`src/rtl/mem_port_arbiter.sv`:
```
// mem_port_arbiter: shares one single-ported unified memory between the
// fetch port (instruction reads) and the data port (loads/stores).
// Requests are serialised through IDLE -> I_XFER/D_XFER -> RESP; each memory
// command is held on m_* until m_ack and answered with a one-cycle rsp pulse.
// Optional macro ARB_FAIRNESS_EN adds a data-streak counter that forces a
// fetch grant after MAX_D_STREAK consecutive data grants with a fetch waiting.
`timescale 1ns/1ps
module mem_port_arbiter #(
  parameter int WIDTH        = 32,
  parameter int MAX_D_STREAK = 4
) (
  input  logic             clk,
  input  logic             rst,
  input  logic             i_req,
  input  logic [WIDTH-1:0] i_addr,
  input  logic             i_abort,
  output logic             i_rsp_valid,
  output logic [WIDTH-1:0] i_rdata,
  output logic             i_busy,
  input  logic             d_req,
  input  logic             d_we,
  input  logic [WIDTH-1:0] d_addr,
  input  logic [WIDTH-1:0] d_wdata,
  input  logic [3:0]       d_wstrb,
  output logic             d_rsp_valid,
  output logic [WIDTH-1:0] d_rdata,
  output logic             d_busy,
  output logic             m_req,
  output logic             m_we,
  output logic [WIDTH-1:0] m_addr,
  output logic [WIDTH-1:0] m_wdata,
  output logic [3:0]       m_wstrb,
  input  logic             m_ack,
  input  logic [WIDTH-1:0] m_rdata
);

  typedef enum logic [1:0] {IDLE, I_XFER, D_XFER, RESP} state_t;

  // The streak counter is 3 bits wide, so the limit must fit in it.
  if (MAX_D_STREAK < 1 || MAX_D_STREAK > 7) begin : g_bad_streak
    $error("MAX_D_STREAK must be in the range 1..7");
  end

  state_t           state_q, state_d;
  logic             m_req_q, m_req_d;
  logic             m_we_q, m_we_d;
  logic [WIDTH-1:0] m_addr_q, m_addr_d;
  logic [WIDTH-1:0] m_wdata_q, m_wdata_d;
  logic [3:0]       m_wstrb_q, m_wstrb_d;
  logic             i_rsp_valid_q, i_rsp_valid_d;
  logic             d_rsp_valid_q, d_rsp_valid_d;
  logic [WIDTH-1:0] i_rdata_q, i_rdata_d;
  logic [WIDTH-1:0] d_rdata_q, d_rdata_d;
  logic             drop_q, drop_d;
  logic             fetch_ok;
  logic             force_fetch;

  // A fetch is only eligible when it is not being flushed this cycle.
  assign fetch_ok = i_req & ~i_abort;

`ifdef ARB_FAIRNESS_EN
  localparam logic [2:0] MaxStreak = 3'(MAX_D_STREAK);

  logic [2:0] d_streak_q, d_streak_d;

  assign force_fetch = (d_streak_q == MaxStreak) & fetch_ok;

  // Count data grants made while a fetch waits; any fetch grant clears it.
  always_comb begin
    d_streak_d = d_streak_q;
    if (state_q == IDLE) begin
      if (force_fetch || (fetch_ok && !d_req)) begin
        d_streak_d = '0;
      end else if (d_req && fetch_ok && d_streak_q != 3'd7) begin
        d_streak_d = d_streak_q + 3'd1;
      end
    end
  end

  // Streak counter register.
  always_ff @(posedge clk or negedge rst) begin
    if (!rst) begin
      d_streak_q <= '0;
    end else begin
      d_streak_q <= d_streak_d;
    end
  end
`else
  // Strict data priority: a fetch never overrides a pending data request.
  assign force_fetch = 1'b0;
`endif

  // Arbitration, command hold, response capture and abort tracking.
  always_comb begin
    state_d       = state_q;
    m_req_d       = m_req_q;
    m_we_d        = m_we_q;
    m_addr_d      = m_addr_q;
    m_wdata_d     = m_wdata_q;
    m_wstrb_d     = m_wstrb_q;
    i_rdata_d     = i_rdata_q;
    d_rdata_d     = d_rdata_q;
    drop_d        = drop_q;
    i_rsp_valid_d = 1'b0;
    d_rsp_valid_d = 1'b0;
    case (state_q)
      IDLE: begin
        if (d_req && !force_fetch) begin
          m_req_d   = 1'b1;
          m_we_d    = d_we;
          m_addr_d  = d_addr;
          m_wdata_d = d_wdata;
          m_wstrb_d = d_we ? d_wstrb : 4'b0000;
          state_d   = D_XFER;
        end else if (fetch_ok) begin
          m_req_d   = 1'b1;
          m_we_d    = 1'b0;
          m_addr_d  = i_addr & ~WIDTH'(3);
          m_wdata_d = '0;
          m_wstrb_d = 4'b0000;
          drop_d    = 1'b0;
          state_d   = I_XFER;
        end
      end
      I_XFER: begin
        if (i_abort) begin
          drop_d = 1'b1;
        end
        if (m_ack) begin
          m_req_d = 1'b0;
          state_d = RESP;
          // An abort coinciding with the ack still discards the response.
          if (!(drop_q || i_abort)) begin
            i_rdata_d     = m_rdata;
            i_rsp_valid_d = 1'b1;
          end
        end
      end
      D_XFER: begin
        if (m_ack) begin
          m_req_d       = 1'b0;
          state_d       = RESP;
          d_rsp_valid_d = 1'b1;
          if (!m_we_q) begin
            d_rdata_d = m_rdata;
          end
        end
      end
      RESP: begin
        drop_d  = 1'b0;
        state_d = IDLE;
      end
      default: begin
        state_d = IDLE;
      end
    endcase
  end

  // State, command and response registers.
  always_ff @(posedge clk or negedge rst) begin
    if (!rst) begin
      state_q       <= IDLE;
      m_req_q       <= 1'b0;
      m_we_q        <= 1'b0;
      m_addr_q      <= '0;
      m_wdata_q     <= '0;
      m_wstrb_q     <= 4'b0000;
      i_rsp_valid_q <= 1'b0;
      d_rsp_valid_q <= 1'b0;
      i_rdata_q     <= '0;
      d_rdata_q     <= '0;
      drop_q        <= 1'b0;
    end else begin
      state_q       <= state_d;
      m_req_q       <= m_req_d;
      m_we_q        <= m_we_d;
      m_addr_q      <= m_addr_d;
      m_wdata_q     <= m_wdata_d;
      m_wstrb_q     <= m_wstrb_d;
      i_rsp_valid_q <= i_rsp_valid_d;
      d_rsp_valid_q <= d_rsp_valid_d;
      i_rdata_q     <= i_rdata_d;
      d_rdata_q     <= d_rdata_d;
      drop_q        <= drop_d;
    end
  end

  assign m_req       = m_req_q;
  assign m_we        = m_we_q;
  assign m_addr      = m_addr_q;
  assign m_wdata     = m_wdata_q;
  assign m_wstrb     = m_wstrb_q;
  assign i_rsp_valid = i_rsp_valid_q;
  assign d_rsp_valid = d_rsp_valid_q;
  assign i_rdata     = i_rdata_q;
  assign d_rdata     = d_rdata_q;
  assign i_busy      = i_req & ~i_rsp_valid_q;
  assign d_busy      = d_req & ~d_rsp_valid_q;

endmodule

```
`config.mk`:
```
export PLATFORM = asap7
export DESIGN_NAME = mem_port_arbiter
export DESIGN_NICKNAME = d
export VERILOG_FILES = /design/src/rtl/mem_port_arbiter.sv
export SDC_FILE = /design/constraint.sdc
export NUM_CORES = 1
export LEC_CHECK = 0
export ABC_AREA = 1
export BUFFER_PORTS_ARGS = -buffer_cell BUFx4_ASAP7_75t_R
export CORE_UTILIZATION = 56
export CORNER = TC
export DETAILED_ROUTE_END_ITERATION = 7
export PLACE_DENSITY = 0.95
export SLEW_MARGIN = 20
export SYNTH_ARGS = -nofsm -noshare
export SYNTH_HDL_FRONTEND = slang
export SYNTH_SLANG_ARGS = --single-unit
```
`constraint.sdc`:
```
# times in ps, capacitances in fF
create_clock -name clk -period 575 [get_ports clk]
set_clock_uncertainty 20 [all_clocks]
set_input_delay 57.5 -clock clk [delete_from_list [all_inputs] [get_ports clk]]
set_output_delay 57.5 -clock clk [all_outputs]
set_load 2 [all_outputs]
```
After elaboration in Yosys (flattened, before gate mapping):

Index checks and enable logic that the tools add are counted.

* bitwise operators: 8
* reductions and logical operators: 12
* muxes and demuxes: 25
* equal/unequal tests: 8

Operators with widths (number)
* 32-bit two-way mux: 4
* 1-bit two-way mux: 12
* 4-bit two-way mux: 3
* 3-bit AND reduction: 3
* 2-bit two-way mux: 3
* 2-bit != test (second input constant): 3
* 2-bit case mux with 3 select lines: 1
* 1-bit inverter: 5
* 2-bit equality test (second input constant): 2
* 2-bit AND reduction: 2
* 4-bit AND reduction: 1
* 2-bit nonzero test: 2
* 1-bit AND: 3
* 3-bit != test (second input constant): 1
* 1-bit case mux with 3 select lines: 1
* 3-bit nonzero test: 1
* 2-bit by 1-bit equality test with 1-bit output (second input constant): 1
* 2-bit logical NOT: 1
* 2-bit by 1-bit != test with 1-bit output (second input constant): 1
* 1-bit case mux with 2 select lines: 1
* 2-bit OR reduction: 1
* 1-bit logical OR: 1

* bits in registers: 139
* logic and storage cells: 64
* output and inout port bits: 138

Depth between registers and ports, before layout:

Gate-level depths: netlist of the first run.

* word-level depth: 5
* mapped depth: 7
* depth with buffers taken out: 5

Worst setup path before layout of the first run:

Ideal clock, no wire load.

* path kind: register -> register
* start: reg state_q[1]
* end: reg d_rdata_q[10], in the netlist d_rdata[10]
* setup slack: 324.3 ps
* required time: 528.1 ps
* setup time: 26.9 ps
* stages on the path, launching flop included: 8
* period minus slack after synthesis: 250.7 ps
* arrival time: 203.7 ps
* path through: DFFASRHQNx1 -> BUFx6f -> INVx2 -> AND3x1 -> BUFx3 -> BUFx3 -> NAND3x1 -> OAI21x1

* longest elaborated chain between the ends: 2

RTL lines
* from (decl): line 44 `state_t state_q, state_d;`
* from (signal assigned): line 174 `state_q <= state_d;`
* 2-bit equality test: line 106 `case (state_q)`
* 3-bit AND reduction (no source line)
* to (signal assigned): line 183 `d_rdata_q <= d_rdata_d;`
* to (decl): line 53 `logic [WIDTH-1:0] d_rdata_q, d_rdata_d;`

No other way between the ends.
A chain may end at the register's enable or synchronous reset.

Final worst setup path of the first run:

* start: reg state_q[1]
* end: reg d_rdata_q[8], in the netlist d_rdata[8]

Same word-level chain as after synthesis.

==> metrics.txt, run 1 <==
# TYPE chip_impl_metric gauge
chip_impl_metric{name="layout_worst_path_cycle_share",unit=""} 0.638
chip_impl_metric{name="hold_viol",unit=""} 0
chip_impl_metric{name="fmaxAchievable",unit="MHz"} 2730
chip_impl_metric{name="syn2layout_area_growth",unit="%"} 48.1
chip_impl_metric{name="grt_remaining_overflow",unit=""} 0
chip_impl_metric{name="cts_hold_repair.buffers",unit=""} 89
chip_impl_metric{name="dr.pass1.iters",unit=""} 4
chip_impl_metric{name="floorplan.rows",unit=""} 49
chip_impl_metric{name="clkTransAtPathRegs",unit="ps"} 14
chip_impl_metric{name="avgRoutedWirePerCell",unit="um"} 2.09
chip_impl_metric{name="place.detailed.hpwl",unit="um"} 1790
chip_impl_metric{name="synthesis.instances",unit=""} 645
chip_impl_metric{name="ios",unit=""} 277
chip_impl_metric{name="setup_total_negative_slack",unit="ps"} 0
chip_impl_metric{name="ctsLongestPathBuffers",unit=""} 2
chip_impl_metric{name="postLayoutCellArea",unit="um2"} 148
chip_impl_metric{name="die_w",unit="um"} 15.4
chip_impl_metric{name="synth_top_area_frac",unit=""} 0.526
chip_impl_info{name="path_class",value="reg -> reg"} 1
chip_impl_metric{name="final-setup-viol-count",unit=""} 0
chip_impl_metric{name="syn_area",unit="um2"} 100
chip_impl_metric{name="yosys_warnings",unit=""} 1
chip_impl_metric{name="worst-path-max-fanout",unit=""} 25
chip_impl_metric{name="drtAntennaViolNets",unit=""} 0
chip_impl_metric{name="max_slew_margin",unit=""} 0.285
chip_impl_metric{name="drc",unit=""} 0
chip_impl_metric{name="peakVddDrop",unit="mV"} 3.59
chip_impl_metric{name="cellInternalPower",unit="W"} 0.00104
chip_impl_metric{name="min_period",unit="ps"} 367
chip_impl_metric{name="cts_resized",unit=""} 0
chip_impl_metric{name="netSwitchingFraction",unit=""} 0.363
chip_impl_info{name="ctsRootBufferMaster",value="BUFx4_ASAP7_75t_R"} 1
chip_impl_metric{name="initial_utilization",unit=""} 0.567
chip_impl_metric{name="routed_wirelength",unit="um"} 2660
chip_impl_metric{name="fp.dieH",unit="um"} 15.4
chip_impl_metric{name="cts_sinks",unit=""} 139
chip_impl_info{name="synth.area.top_cells",value="DFFASRHQNx1_ASAP7_75t_R, NAND3x1_ASAP7_75t_R, OAI21x1_ASAP7_75t_R"} 1
chip_impl_info{name="run_status",value="finished, final reports clean"} 1
chip_impl_metric{name="number_of_antenna_repair_diodes",unit=""} 0
chip_impl_metric{name="place_area",unit="um2"} 134
chip_impl_metric{name="portBuffers",unit=""} 274
chip_impl_info{name="hold_class",value="in -> async"} 1
chip_impl_metric{name="cap_viol_max_count",unit=""} 0
chip_impl_metric{name="post-cts-setup-buffer-count",unit=""} 0
chip_impl_metric{name="layout.nets",unit=""} 1305
chip_impl_metric{name="synth.lib_cells_used.distinct",unit=""} 26
chip_impl_metric{name="pwr_density_cell",unit="nW/um2"} 11000
chip_impl_metric{name="seq_power_share",unit=""} 0.362
chip_impl_info{name="clock_tree_from_tritoncts",value="built"} 1
chip_impl_info{name="crit_chain",value="INVx2 -> AND3x1 -> BUFx3 -> NAND3x1 -> OAI21x1"} 1
chip_impl_metric{name="switchingPower",unit="W"} 0.000591
chip_impl_metric{name="static-leakage-power",unit="nW"} 107
chip_impl_info{name="slowest_stage",value="DFFASRHQNx1_ASAP7_75t_R"} 1
chip_impl_info{name="worstSetupStartpointType",value="flip-flop"} 1
chip_impl_metric{name="slew_violations",unit=""} 0
chip_impl_info{name="grt_setup_unrepaired",value="no"} 1
chip_impl_metric{name="pre_cts_slack",unit="ps"} 157
chip_impl_metric{name="worst-endpoint-required",unit="ps"} 614
chip_impl_metric{name="grt_start_max_net_pins",unit=""} 82
chip_impl_metric{name="critical_path.n_buffers_inverters",unit=""} 2
chip_impl_metric{name="gp_congestion",unit=""} 0.577
chip_impl_metric{name="sequential_cell_area_fraction_in_the_yosys_report",unit=""} 0.526
chip_impl_info{name="critical_path.top_delay_family",value="buffers and inverters"} 1
chip_impl_metric{name="avgViaCountPerCell",unit=""} 6.26
chip_impl_metric{name="synthesis.area_per_instance",unit="um2"} 0.155
chip_impl_metric{name="grt_pass1_vias",unit=""} 7845
chip_impl_metric{name="share_clk_of_total_power",unit=""} 0.172
chip_impl_metric{name="drive_above_1_share",unit=""} 0.444
chip_impl_metric{name="r2r_slack",unit="ps"} 208
chip_impl_metric{name="htree_levels",unit=""} 4
chip_impl_metric{name="slew_at_the_pin_closest_to_its_max_slew_limit",unit="ps"} 229
chip_impl_metric{name="critPathMaxStageDelay",unit="ps"} 93
chip_impl_metric{name="core_region_area",unit="um2"} 176
chip_impl_metric{name="setup_ws",unit="ps"} 208
chip_impl_metric{name="cts_made_buffers",unit=""} 17
chip_impl_metric{name="drt_first_iter_violations",unit=""} 208
chip_impl_metric{name="worst-endpoint-arrival",unit="ps"} 405
chip_impl_metric{name="fillers",unit=""} 620
chip_impl_metric{name="synth-seq-cells",unit=""} 139
chip_impl_info{name="synth_top_area_cell",value="DFFASRHQNx1_ASAP7_75t_R"} 1
chip_impl_metric{name="global_route.usage.total",unit=""} 0.135
chip_impl_metric{name="wire_length_of_the_first_global_routing_pass",unit="um"} 3960
chip_impl_metric{name="clk-insertion-delay-late",unit="ps"} 82
chip_impl_metric{name="fp.dieArea",unit="um2"} 236
chip_impl_metric{name="share_comb_of_total_power",unit=""} 0.466
chip_impl_metric{name="vias",unit=""} 7980
chip_impl_info{name="cp-end-kind",value="flip-flop"} 1
[cell type report]
class                   count  area (um2)  area share
flip-flops and latches    139        52.7       0.355
repair buffers            406        37.8       0.255
multi-input cells         317        37.3       0.251
inverters                 146        6.44      0.0435
tie cells                 139        6.08      0.0410
clock buffers              26        4.80      0.0324
well taps                  98        2.86      0.0193
clock inverters             4       0.335     0.00226
[final timing paths]
kind | startpoint | depth (start not counted) | endpoint
hold / removal | rst | 3 | m_wstrb[3]
hold reg to reg | i_rdata[28] | 1 | i_rdata[28]
max in group asynchronous | rst | 4 | d_rsp_valid
setup reg to reg | state_q[1] | 5 | d_rdata[8]
setup / recovery | state_q[1] | 5 | d_rdata[8]
min in group clk | i_addr[15] | 3 | m_addr[15]
[power by group through the flow]
stage	clock network (W)	logic (W)	registers [W]
after floorplan	0	0.000460	0.000566
after global placement	0	0.000723	0.000587
after detailed placement	0	0.000737	0.000590
after CTS	0.000279	0.000749	0.000585
after global routing	0.000290	0.000789	0.000596
final	0.000280	0.000759	0.000589
[state kept, by name (all words and copies together), names as in the netlist]
name and flops:
m_we 1, m_wdata 32, drop_q 1, m_req 1, m_wstrb 4, d_rsp_valid 1
i_rsp_valid 1, i_rdata 32, m_addr 32, state_q 2, d_rdata 32
[kinds of logic (layout without fill, tap and decap cells)]
logic type / Yosys count / after routing / share of synthesized area
AND/OR/NAND/NOR: 144 / 144 / 0.176
flip-flops: 139 / 139 / 0.526
XOR/XNOR: 1 / 1 / 0.00160
buffers and inverters: 188 / 582 / 0.101
other: 1 / 139 / 0.000437
AO/OA/AOI/OAI: 172 / 172 / 0.195
[layout by cell type (no fill, tap or decap), drive strengths merged]
cell / netlist / layout
BUF: 42 / 432
INV: 146 / 150
DFFASRHQN: 139 / 139
TIEHI: 1 / 139
OAI21: 70 / 70
NAND3: 64 / 64
AND2: 37 / 37
NAND2: 34 / 34
AO22: 34 / 34
AO21: 31 / 31
OA21: 30 / 30
NOR2: 5 / 5
OAI22: 4 / 4
AOI21: 3 / 3
OR3: 2 / 2
AND3: 1 / 1
XOR2: 1 / 1
OR4: 1 / 1
[worst min-delay path: stages]
cell and delay [ps]:
BUFx2_ASAP7_75t_R 13, BUFx2_ASAP7_75t_R 16, BUFx4_ASAP7_75t_R 53
[per-layer routing]
layer	vias to the layer above	GRT usage	wire [um]
M1	2937	-	-
M2	4204	0.257	743
M3	658	0.293	1420
M4	181	0.0601	320
M5	0	0.0516	173
M6	0	0	0
M7	-	0	0
[per-stage QoR]
step | cells | util | power, W | hold slack [ps]
final | 1275 | 0.840 | 0.00163 | 2.70
after global routing | 1275 | 0.840 | 0.00167 | 0.404
after floorplan | 783 | - | 0.00103 | 16.3
after detailed placement | 1119 | 0.759 | 0.00133 | 35.7
after CTS | 1238 | 0.825 | 0.00161 | 0.0656
after global placement | 1119 | 0.759 | 0.00131 | 36.1
[synthesized netlist by cell type (all sizes together)]
library cell,count
DFFASRHQN,139
BUF,42
AO21,31
OA21,30
NAND3,64
NAND2,34
AO22,34
XOR2,1
AND3,1
AOI21,3
OAI21,70
OR4,1
OAI22,4
OR3,2
INV,146
AND2,37
NOR2,5
TIEHI,1
No activity file was read; power rests on OpenSTA's default activity.
==> inputs of run 2 (changes only) <==
Settings changed: ABC_AREA 1 to 0, CORE_UTILIZATION 56 to 51, PLACE_DENSITY 0.95 to 0.94.
Clock period 575 ps to 360 ps, I/O delays scaled along.
==> metrics.txt, run 2 <==
# TYPE chip_impl_metric gauge
chip_impl_info{name="run_status",value="finished, final reports clean"} 1
chip_impl_metric{name="share_comb_of_total_power",unit=""} 0.518
chip_impl_metric{name="portBuffers",unit=""} 274
chip_impl_info{name="critical_path.reg2reg.startpoint",value="state_q[1]"} 1
chip_impl_metric{name="grt_remaining_overflow",unit=""} 0
chip_impl_metric{name="static-leakage-power",unit="nW"} 118
chip_impl_metric{name="syn2layout_area_growth",unit="%"} 70.1
chip_impl_metric{name="cap_viol_max_count",unit=""} 0
chip_impl_metric{name="avgViaCountPerCell",unit=""} 6.47
chip_impl_metric{name="setup_total_negative_slack",unit="ps"} 0
chip_impl_metric{name="floorplan.rows",unit=""} 49
chip_impl_metric{name="avgRoutedWirePerCell",unit="um"} 2.21
chip_impl_metric{name="worst-endpoint-required",unit="ps"} 416
chip_impl_metric{name="postLayoutCellArea",unit="um2"} 157
chip_impl_metric{name="layout_worst_path_cycle_share",unit=""} 0.924
chip_impl_info{name="grt_setup_unrepaired",value="no"} 1
chip_impl_metric{name="synth_xor_xnor_area_share",unit=""} 0.00174
chip_impl_metric{name="cts_sinks",unit=""} 139
chip_impl_metric{name="peakVddDrop",unit="mV"} 5.89
chip_impl_info{name="synth_top_cells_by_count",value="INVx1_ASAP7_75t_R, DFFASRHQNx1_ASAP7_75t_R, AO21x1_ASAP7_75t_R"} 1
chip_impl_metric{name="routed_wirelength",unit="um"} 3290
chip_impl_metric{name="grt_pass1_vias",unit=""} 8556
chip_impl_metric{name="clkTransAtPathRegs",unit="ps"} 15
chip_impl_metric{name="die_w",unit="um"} 15.4
chip_impl_metric{name="synth-seq-cells",unit=""} 139
chip_impl_info{name="hold_class",value="in -> reg"} 1
chip_impl_metric{name="initial_utilization",unit=""} 0.520
chip_impl_metric{name="sequential_cell_area_fraction_in_the_yosys_report",unit=""} 0.572
chip_impl_metric{name="synth.lib_cells_used.distinct",unit=""} 20
chip_impl_metric{name="async_set_reset_flop_share_out_of_synthesis",unit=""} 1.00
chip_impl_metric{name="post-route-util",unit=""} 0.885
chip_impl_metric{name="syn_area",unit="um2"} 92.2
chip_impl_metric{name="wire_length_of_the_first_global_routing_pass",unit="um"} 4340
chip_impl_metric{name="place.detailed.hpwl",unit="um"} 1680
chip_impl_metric{name="share_clk_of_total_power",unit=""} 0.158
chip_impl_info{name="postSynth.topFlopCell",value="DFFASRHQNx1_ASAP7_75t_R"} 1
chip_impl_metric{name="cts_hold_repair.buffers",unit=""} 229
chip_impl_metric{name="min_period",unit="ps"} 333
chip_impl_metric{name="synthesis.area_per_instance",unit="um2"} 0.146
chip_impl_metric{name="final-setup-viol-count",unit=""} 0
chip_impl_metric{name="drive_above_1_share",unit=""} 0.541
chip_impl_metric{name="synth_top_area_frac",unit=""} 0.572
chip_impl_metric{name="htree_levels",unit=""} 4
chip_impl_metric{name="adder_cell_share_of_the_synthesized_area",unit=""} 0
chip_impl_metric{name="worst-endpoint-arrival",unit="ps"} 389
chip_impl_metric{name="post-cts-setup-buffer-count",unit=""} 0
chip_impl_metric{name="cellInternalPower",unit="W"} 0.00187
chip_impl_metric{name="gp_congestion",unit=""} 0.571
chip_impl_info{name="ctsRootBufferMaster",value="BUFx4_ASAP7_75t_R"} 1
chip_impl_metric{name="yosys_warnings",unit=""} 1
chip_impl_info{name="path_class",value="reg -> reg"} 1
chip_impl_metric{name="dr.pass1.iters",unit=""} 5
chip_impl_metric{name="clk-insertion-delay-late",unit="ps"} 83
chip_impl_metric{name="drc",unit=""} 0
chip_impl_info{name="hold_crit_start",value="d_we"} 1
chip_impl_info{name="synth_top_area_cell",value="DFFASRHQNx1_ASAP7_75t_R"} 1
chip_impl_metric{name="slew_violations",unit=""} 0
chip_impl_metric{name="fmaxAchievable",unit="MHz"} 3010
chip_impl_metric{name="layout.nets",unit=""} 1518
chip_impl_metric{name="fin_total_pwr",unit="W"} 0.00284
chip_impl_metric{name="fp.dieH",unit="um"} 15.4
chip_impl_metric{name="place_area",unit="um2"} 127
chip_impl_metric{name="slew_at_the_pin_closest_to_its_max_slew_limit",unit="ps"} 189
chip_impl_info{name="largest_family_of_logic_cells_by_synthesized_area",value="compound AO/OA/AOI/OAI gates"} 1
chip_impl_metric{name="cts_made_buffers",unit=""} 17
chip_impl_info{name="critical_path.startpoint",value="state_q[1]"} 1
chip_impl_metric{name="seq_power_share",unit=""} 0.324
chip_impl_info{name="synth.area.top_cells",value="DFFASRHQNx1_ASAP7_75t_R, AO21x1_ASAP7_75t_R, INVx1_ASAP7_75t_R"} 1
chip_impl_metric{name="vias",unit=""} 9620
chip_impl_info{name="worstSetupStartpointType",value="flip-flop"} 1
chip_impl_metric{name="core_region_area",unit="um2"} 177
chip_impl_metric{name="netSwitchingFraction",unit=""} 0.341
chip_impl_metric{name="ctsLongestPathBuffers",unit=""} 2
chip_impl_metric{name="synthesis.instances",unit=""} 630
chip_impl_metric{name="fp.dieArea",unit="um2"} 239
chip_impl_metric{name="synth-compound-area-share",unit=""} 0.212
chip_impl_metric{name="worst-path-max-fanout",unit=""} 64
chip_impl_info{name="most-common-layout-cells",value="BUFx2_ASAP7_75t_R, BUFx4_ASAP7_75t_R, INVx1_ASAP7_75t_R"} 1
chip_impl_info{name="layout_commonest_cell",value="BUFx2_ASAP7_75t_R"} 1
chip_impl_metric{name="hold_viol",unit=""} 0
chip_impl_metric{name="number_of_antenna_repair_diodes",unit=""} 0
chip_impl_info{name="cp-end-kind",value="flip-flop"} 1
chip_impl_info{name="yosys.cell_count.top_type",value="INVx1_ASAP7_75t_R"} 1
chip_impl_metric{name="grt_start_max_net_pins",unit=""} 68
chip_impl_metric{name="synth_simple_gate_area_share",unit=""} 0.102
chip_impl_metric{name="drtAntennaViolNets",unit=""} 0
chip_impl_metric{name="pwr_density_cell",unit="nW/um2"} 18100
chip_impl_metric{name="drt_first_iter_violations",unit=""} 248
chip_impl_info{name="clock_tree_from_tritoncts",value="built"} 1
chip_impl_metric{name="global_route.usage.total",unit=""} 0.143
chip_impl_metric{name="switchingPower",unit="W"} 0.000967
chip_impl_metric{name="ios",unit=""} 277
chip_impl_metric{name="max_slew_margin",unit=""} 0.411
-- run 2: cell count changes in the layout (fill, tap and decap cells not counted), moves of 10 or more --
| cell | previous run | this run |
|---|---|---|
| AO21x2_ASAP7_75t_R | 0 | 20 |
| AO32x1_ASAP7_75t_R | 0 | 39 |
| NOR2x1_ASAP7_75t_R | 4 | 64 |
| NAND3x1_ASAP7_75t_R | 64 | 0 |
| OAI21x1_ASAP7_75t_R | 70 | 0 |
| AO22x2_ASAP7_75t_R | 10 | 0 |
| AO22x1_ASAP7_75t_R | 24 | 0 |
| BUFx2_ASAP7_75t_R | 128 | 344 |
| NAND2x1_ASAP7_75t_R | 31 | 2 |
| AO21x1_ASAP7_75t_R | 31 | 109 |
-- run 2: cell type report --
class	count	area [um2]
multi-input cells	307	29.1
flip-flops and latches	139	52.7
clock inverters	8	0.700
clock buffers	22	4.33
well taps	98	2.86
inverters	141	6.20
repair buffers	634	54.8
fillers	535	20.4
tie cells	139	6.08
-- run 2: cells by family (layout without fill, tap and decap cells) --
family                 count (synthesis)  count (layout)
flip-flops                           139             139
AND/OR/NAND/NOR                      105             105
other                                  1             139
AO/OA/AOI/OAI                        201             201
buffers and inverters                183             805
XOR/XNOR                               1               1
-- run 2: metal layers --
layer,GRT usage,share of wire,wire [um],up-vias
M7,0,0,0,-
M6,0,0,0,0
M5,0.0512,0.051,169,2
M4,0.0672,0.16,522,187
M3,0.311,0.53,1750,1112
M2,0.268,0.26,843,4955
M1,-,-,-,3364
-- run 2: path summary, 6_finish.rpt --
path,endpoint,slack (ps),cells after the start
max reg2reg,d_rdata[6],27,6
min in group asynchronous,m_addr[10],11,5
max in group asynchronous,m_addr[3],243,5
max,d_rdata[6],27,6
min reg2reg,m_req,54,2
min,m_we,6,4
-- run 2: stage by stage --
stage | hold WS, ps | setup slack, ps | cells
2_1_floorplan | -5.16 | 104 | 768
3_3_place_gp | 47.4 | 73.0 | 1113
3_5_place_dp | 48.0 | 70.7 | 1113
4_1_cts | -35.9 | 48.6 | 1372
5_1_grt | 3.37 | 19.8 | 1488
6_report | 6.25 | 27.4 | 1488
-- run 2: worst max-delay path: stages, from the launching register on --
cell	delay, ps
DFFASRHQNx1_ASAP7_75t_R	89
INVx1_ASAP7_75t_R	33
AND4x1_ASAP7_75t_R	39
BUFx6f_ASAP7_75t_R	42
NOR2x1_ASAP7_75t_R	29
AO21x1_ASAP7_75t_R	27
BUFx2_ASAP7_75t_R	19
-- run 2: power by group through the flow --
stage / Clock (W) / Combinational [W] / Sequential, W
after CTS: 0.000442 / 0.00139 / 0.000904
final: 0.000447 / 0.00147 / 0.000920
after global routing: 0.000462 / 0.00151 / 0.000928
after floorplan: 0 / 0.000760 / 0.000892
after detailed placement: 0 / 0.00123 / 0.000913
after global placement: 0 / 0.00121 / 0.000907
==> inputs of run 3 (changes only) <==
Settings changed: BUFFER_PORTS_ARGS -buffer_cell BUFx4_ASAP7_75t_R to default, CORE_UTILIZATION 51 to 63, DONT_BUFFER_PORTS from default to 1, PLACE_DENSITY 0.94 to 0.92.
==> metrics.txt, run 3 (same netlist as run 2, synthesis figures left out) <==
# TYPE chip_impl_metric gauge
chip_impl_info{name="run_status",value="finished with violations"} 1
chip_impl_info{name="violations_in_the_final_reports",value="hold timing"} 1
chip_impl_metric{name="layout_worst_path_cycle_share",unit=""} 0.959
chip_impl_metric{name="vias",unit=""} 8816
chip_impl_info{name="clock_tree_from_tritoncts",value="built"} 1
chip_impl_info{name="crit_chain",value="AND2x2 -> NAND2x1 -> BUFx6f -> AO32x1 -> BUFx2 -> BUFx2 -> BUFx2"} 1
chip_impl_metric{name="floorplan.rows",unit=""} 44
chip_impl_info{name="critical_path.top_delay_family",value="buffers and inverters"} 1
chip_impl_metric{name="grt_start_max_net_pins",unit=""} 140
chip_impl_metric{name="number_of_antenna_repair_diodes",unit=""} 0
chip_impl_metric{name="avgRoutedWirePerCell",unit="um"} 2.59
chip_impl_metric{name="slew_violations",unit=""} 0
chip_impl_metric{name="peakVddDrop",unit="mV"} 5.93
chip_impl_metric{name="initial_utilization",unit=""} 0.644
chip_impl_metric{name="pwr_density_cell",unit="nW/um2"} 20100
chip_impl_metric{name="global_route.usage.total",unit=""} 0.145
chip_impl_metric{name="fp.dieArea",unit="um2"} 199
chip_impl_metric{name="postLayoutCellArea",unit="um2"} 131
chip_impl_metric{name="gp_congestion",unit=""} 0.608
chip_impl_metric{name="static-leakage-power",unit="nW"} 86.5
chip_impl_metric{name="critical_path.n_buffers_inverters",unit=""} 4
chip_impl_metric{name="post-place-cells",unit=""} 821
chip_impl_metric{name="max_slew_margin",unit=""} 0.275
chip_impl_metric{name="worst-endpoint-arrival",unit="ps"} 390
chip_impl_info{name="cp_common_cell",value="BUFx2_ASAP7_75t_R"} 1
chip_impl_info{name="ctsRootBufferMaster",value="BUFx4_ASAP7_75t_R"} 1
chip_impl_info{name="hold_class",value="in -> reg"} 1
chip_impl_metric{name="fmaxAchievable",unit="MHz"} 2900
chip_impl_metric{name="clkTransAtPathRegs",unit="ps"} 17
chip_impl_metric{name="htree_levels",unit=""} 4
chip_impl_metric{name="die_w",unit="um"} 14.1
chip_impl_metric{name="drc",unit=""} 0
chip_impl_metric{name="layout.cells.non_filler",unit=""} 1233
chip_impl_info{name="worstSetupStartpointType",value="flip-flop"} 1
chip_impl_info{name="layout_commonest_cell",value="BUFx2_ASAP7_75t_R"} 1
chip_impl_metric{name="drt_first_iter_violations",unit=""} 427
chip_impl_metric{name="grt_pass1_vias",unit=""} 6948
chip_impl_metric{name="cts_sinks",unit=""} 139
chip_impl_metric{name="ios",unit=""} 277
chip_impl_info{name="grt_setup_unrepaired",value="no"} 1
chip_impl_metric{name="layout.nets",unit=""} 1271
chip_impl_metric{name="critPathMaxStageDelay",unit="ps"} 90
chip_impl_metric{name="worst-endpoint-required",unit="ps"} 404
chip_impl_metric{name="drive_above_1_share",unit=""} 0.443
chip_impl_metric{name="min_period",unit="ps"} 345
chip_impl_metric{name="post-cts-setup-buffer-count",unit=""} 0
chip_impl_metric{name="holdWs",unit="ps"} -26.6
chip_impl_metric{name="core_region_area",unit="um2"} 143
chip_impl_metric{name="place.detailed.hpwl",unit="um"} 1400
chip_impl_metric{name="wire_length_of_the_first_global_routing_pass",unit="um"} 3600
chip_impl_metric{name="dr.pass1.iters",unit=""} 6
chip_impl_metric{name="syn2layout_area_growth",unit="%"} 42.1
chip_impl_info{name="path_class",value="reg -> reg"} 1
chip_impl_metric{name="cap_viol_max_count",unit=""} 0
chip_impl_metric{name="avgViaCountPerCell",unit=""} 7.15
chip_impl_metric{name="drtAntennaViolNets",unit=""} 0
chip_impl_info{name="most-common-layout-cells",value="BUFx2_ASAP7_75t_R, INVx1_ASAP7_75t_R, DFFASRHQNx1_ASAP7_75t_R, TIEHIx1_ASAP7_75t_R, AO21x1_ASAP7_75t_R"} 1
chip_impl_metric{name="slew_at_the_pin_closest_to_its_max_slew_limit",unit="ps"} 232
chip_impl_metric{name="hold_viol",unit=""} 32
chip_impl_info{name="cp-end-kind",value="flip-flop"} 1
chip_impl_metric{name="worst-path-max-fanout",unit=""} 70
chip_impl_metric{name="setup_total_negative_slack",unit="ps"} 0
chip_impl_metric{name="final-setup-viol-count",unit=""} 0
chip_impl_metric{name="clk-insertion-delay-late",unit="ps"} 83
chip_impl_metric{name="ctsLongestPathBuffers",unit=""} 2
chip_impl_metric{name="place_area",unit="um2"} 97.6
chip_impl_metric{name="routed_wirelength",unit="um"} 3200
chip_impl_metric{name="fin_total_pwr",unit="W"} 0.00263
chip_impl_metric{name="portBuffers",unit=""} 0
chip_impl_metric{name="fp.dieH",unit="um"} 14.1
chip_impl_metric{name="cts_hold_repair.buffers",unit=""} 173
chip_impl_metric{name="grt_remaining_overflow",unit=""} 0
chip_impl_info{name="slowest_stage",value="DFFASRHQNx1_ASAP7_75t_R"} 1
chip_impl_metric{name="cts_made_buffers",unit=""} 17
[run 3: changes by cell type in the layout (fill, tap and decap cells not counted)]
cell	before	now
BUFx4_ASAP7_75t_R	275	1
BUFx10_ASAP7_75t_R	19	22
CKINVDCx5p33_ASAP7_75t_R	0	1
BUFx2_ASAP7_75t_R	344	378
INVx4_ASAP7_75t_R	3	5
INVx3_ASAP7_75t_R	4	3
BUFx6f_ASAP7_75t_R	5	3
BUFx8_ASAP7_75t_R	3	2
BUFx3_ASAP7_75t_R	10	3
[run 3: layer usage]
metal	wire length, um	track usage	vias to the layer above	part of all wire
M1	-	-	2872	-
M7	0	0	-	0
M5	240	0.0564	0	0.075
M4	623	0.0801	230	0.19
M3	1610	0.294	1325	0.50
M2	724	0.286	4389	0.23
M6	0	0	0	0
[run 3: area by class of cell]
class / count / area [um2]
fillers: 328 / 12.1
clock buffers: 22 / 4.39
repair buffers: 387 / 28.8
flip-flops and latches: 139 / 52.7
tie cells: 139 / 6.08
multi-input cells: 307 / 29.1
inverters: 141 / 6.20
well taps: 88 / 2.57
clock inverters: 10 / 1.12
[run 3: final timing paths]
path | cells after the start | end | startpoint | slack [ps]
worst max-delay path | 7 | m_wstrb[3] | state_q[0] | 15
worst min-delay path | 3 | m_wdata[11] | d_wdata[11] | -27
worst max register to register | 7 | m_wstrb[3] | state_q[0] | 15
worst min register to register | 3 | m_req | m_req | 73
max in group asynchronous | 4 | m_addr[24] | rst | 236
min in group asynchronous | 4 | i_rdata[0] | rst | -0.7
[run 3: power breakdown]
part | leakage [nW] | switching [W] | internal [W] | total [W]
clock | 7.65 | 0.000203 | 0.000266 | 0.000469
sequential | 24.3 | 0.000148 | 0.000779 | 0.000928
combinational | 54.6 | 0.000635 | 0.000596 | 0.00123
[run 3: through the flow]
stage / worst slack, ps / hold slack, ps / util
detailed placement: 69.4 / -2.82 / 0.682
finish: 14.8 / -26.6 / 0.916
global route: 15.5 / -29.2 / 0.916
floorplan: 104 / -5.16 / -
CTS: 46.8 / -61.5 / 0.810
global placement: 75.2 / -2.82 / 0.682
[run 3: worst min-delay path: cells and delay by family]
kind                   cells  cell delay (ps)
AO/OA/AOI/OAI              1               22
buffers and inverters      2               34
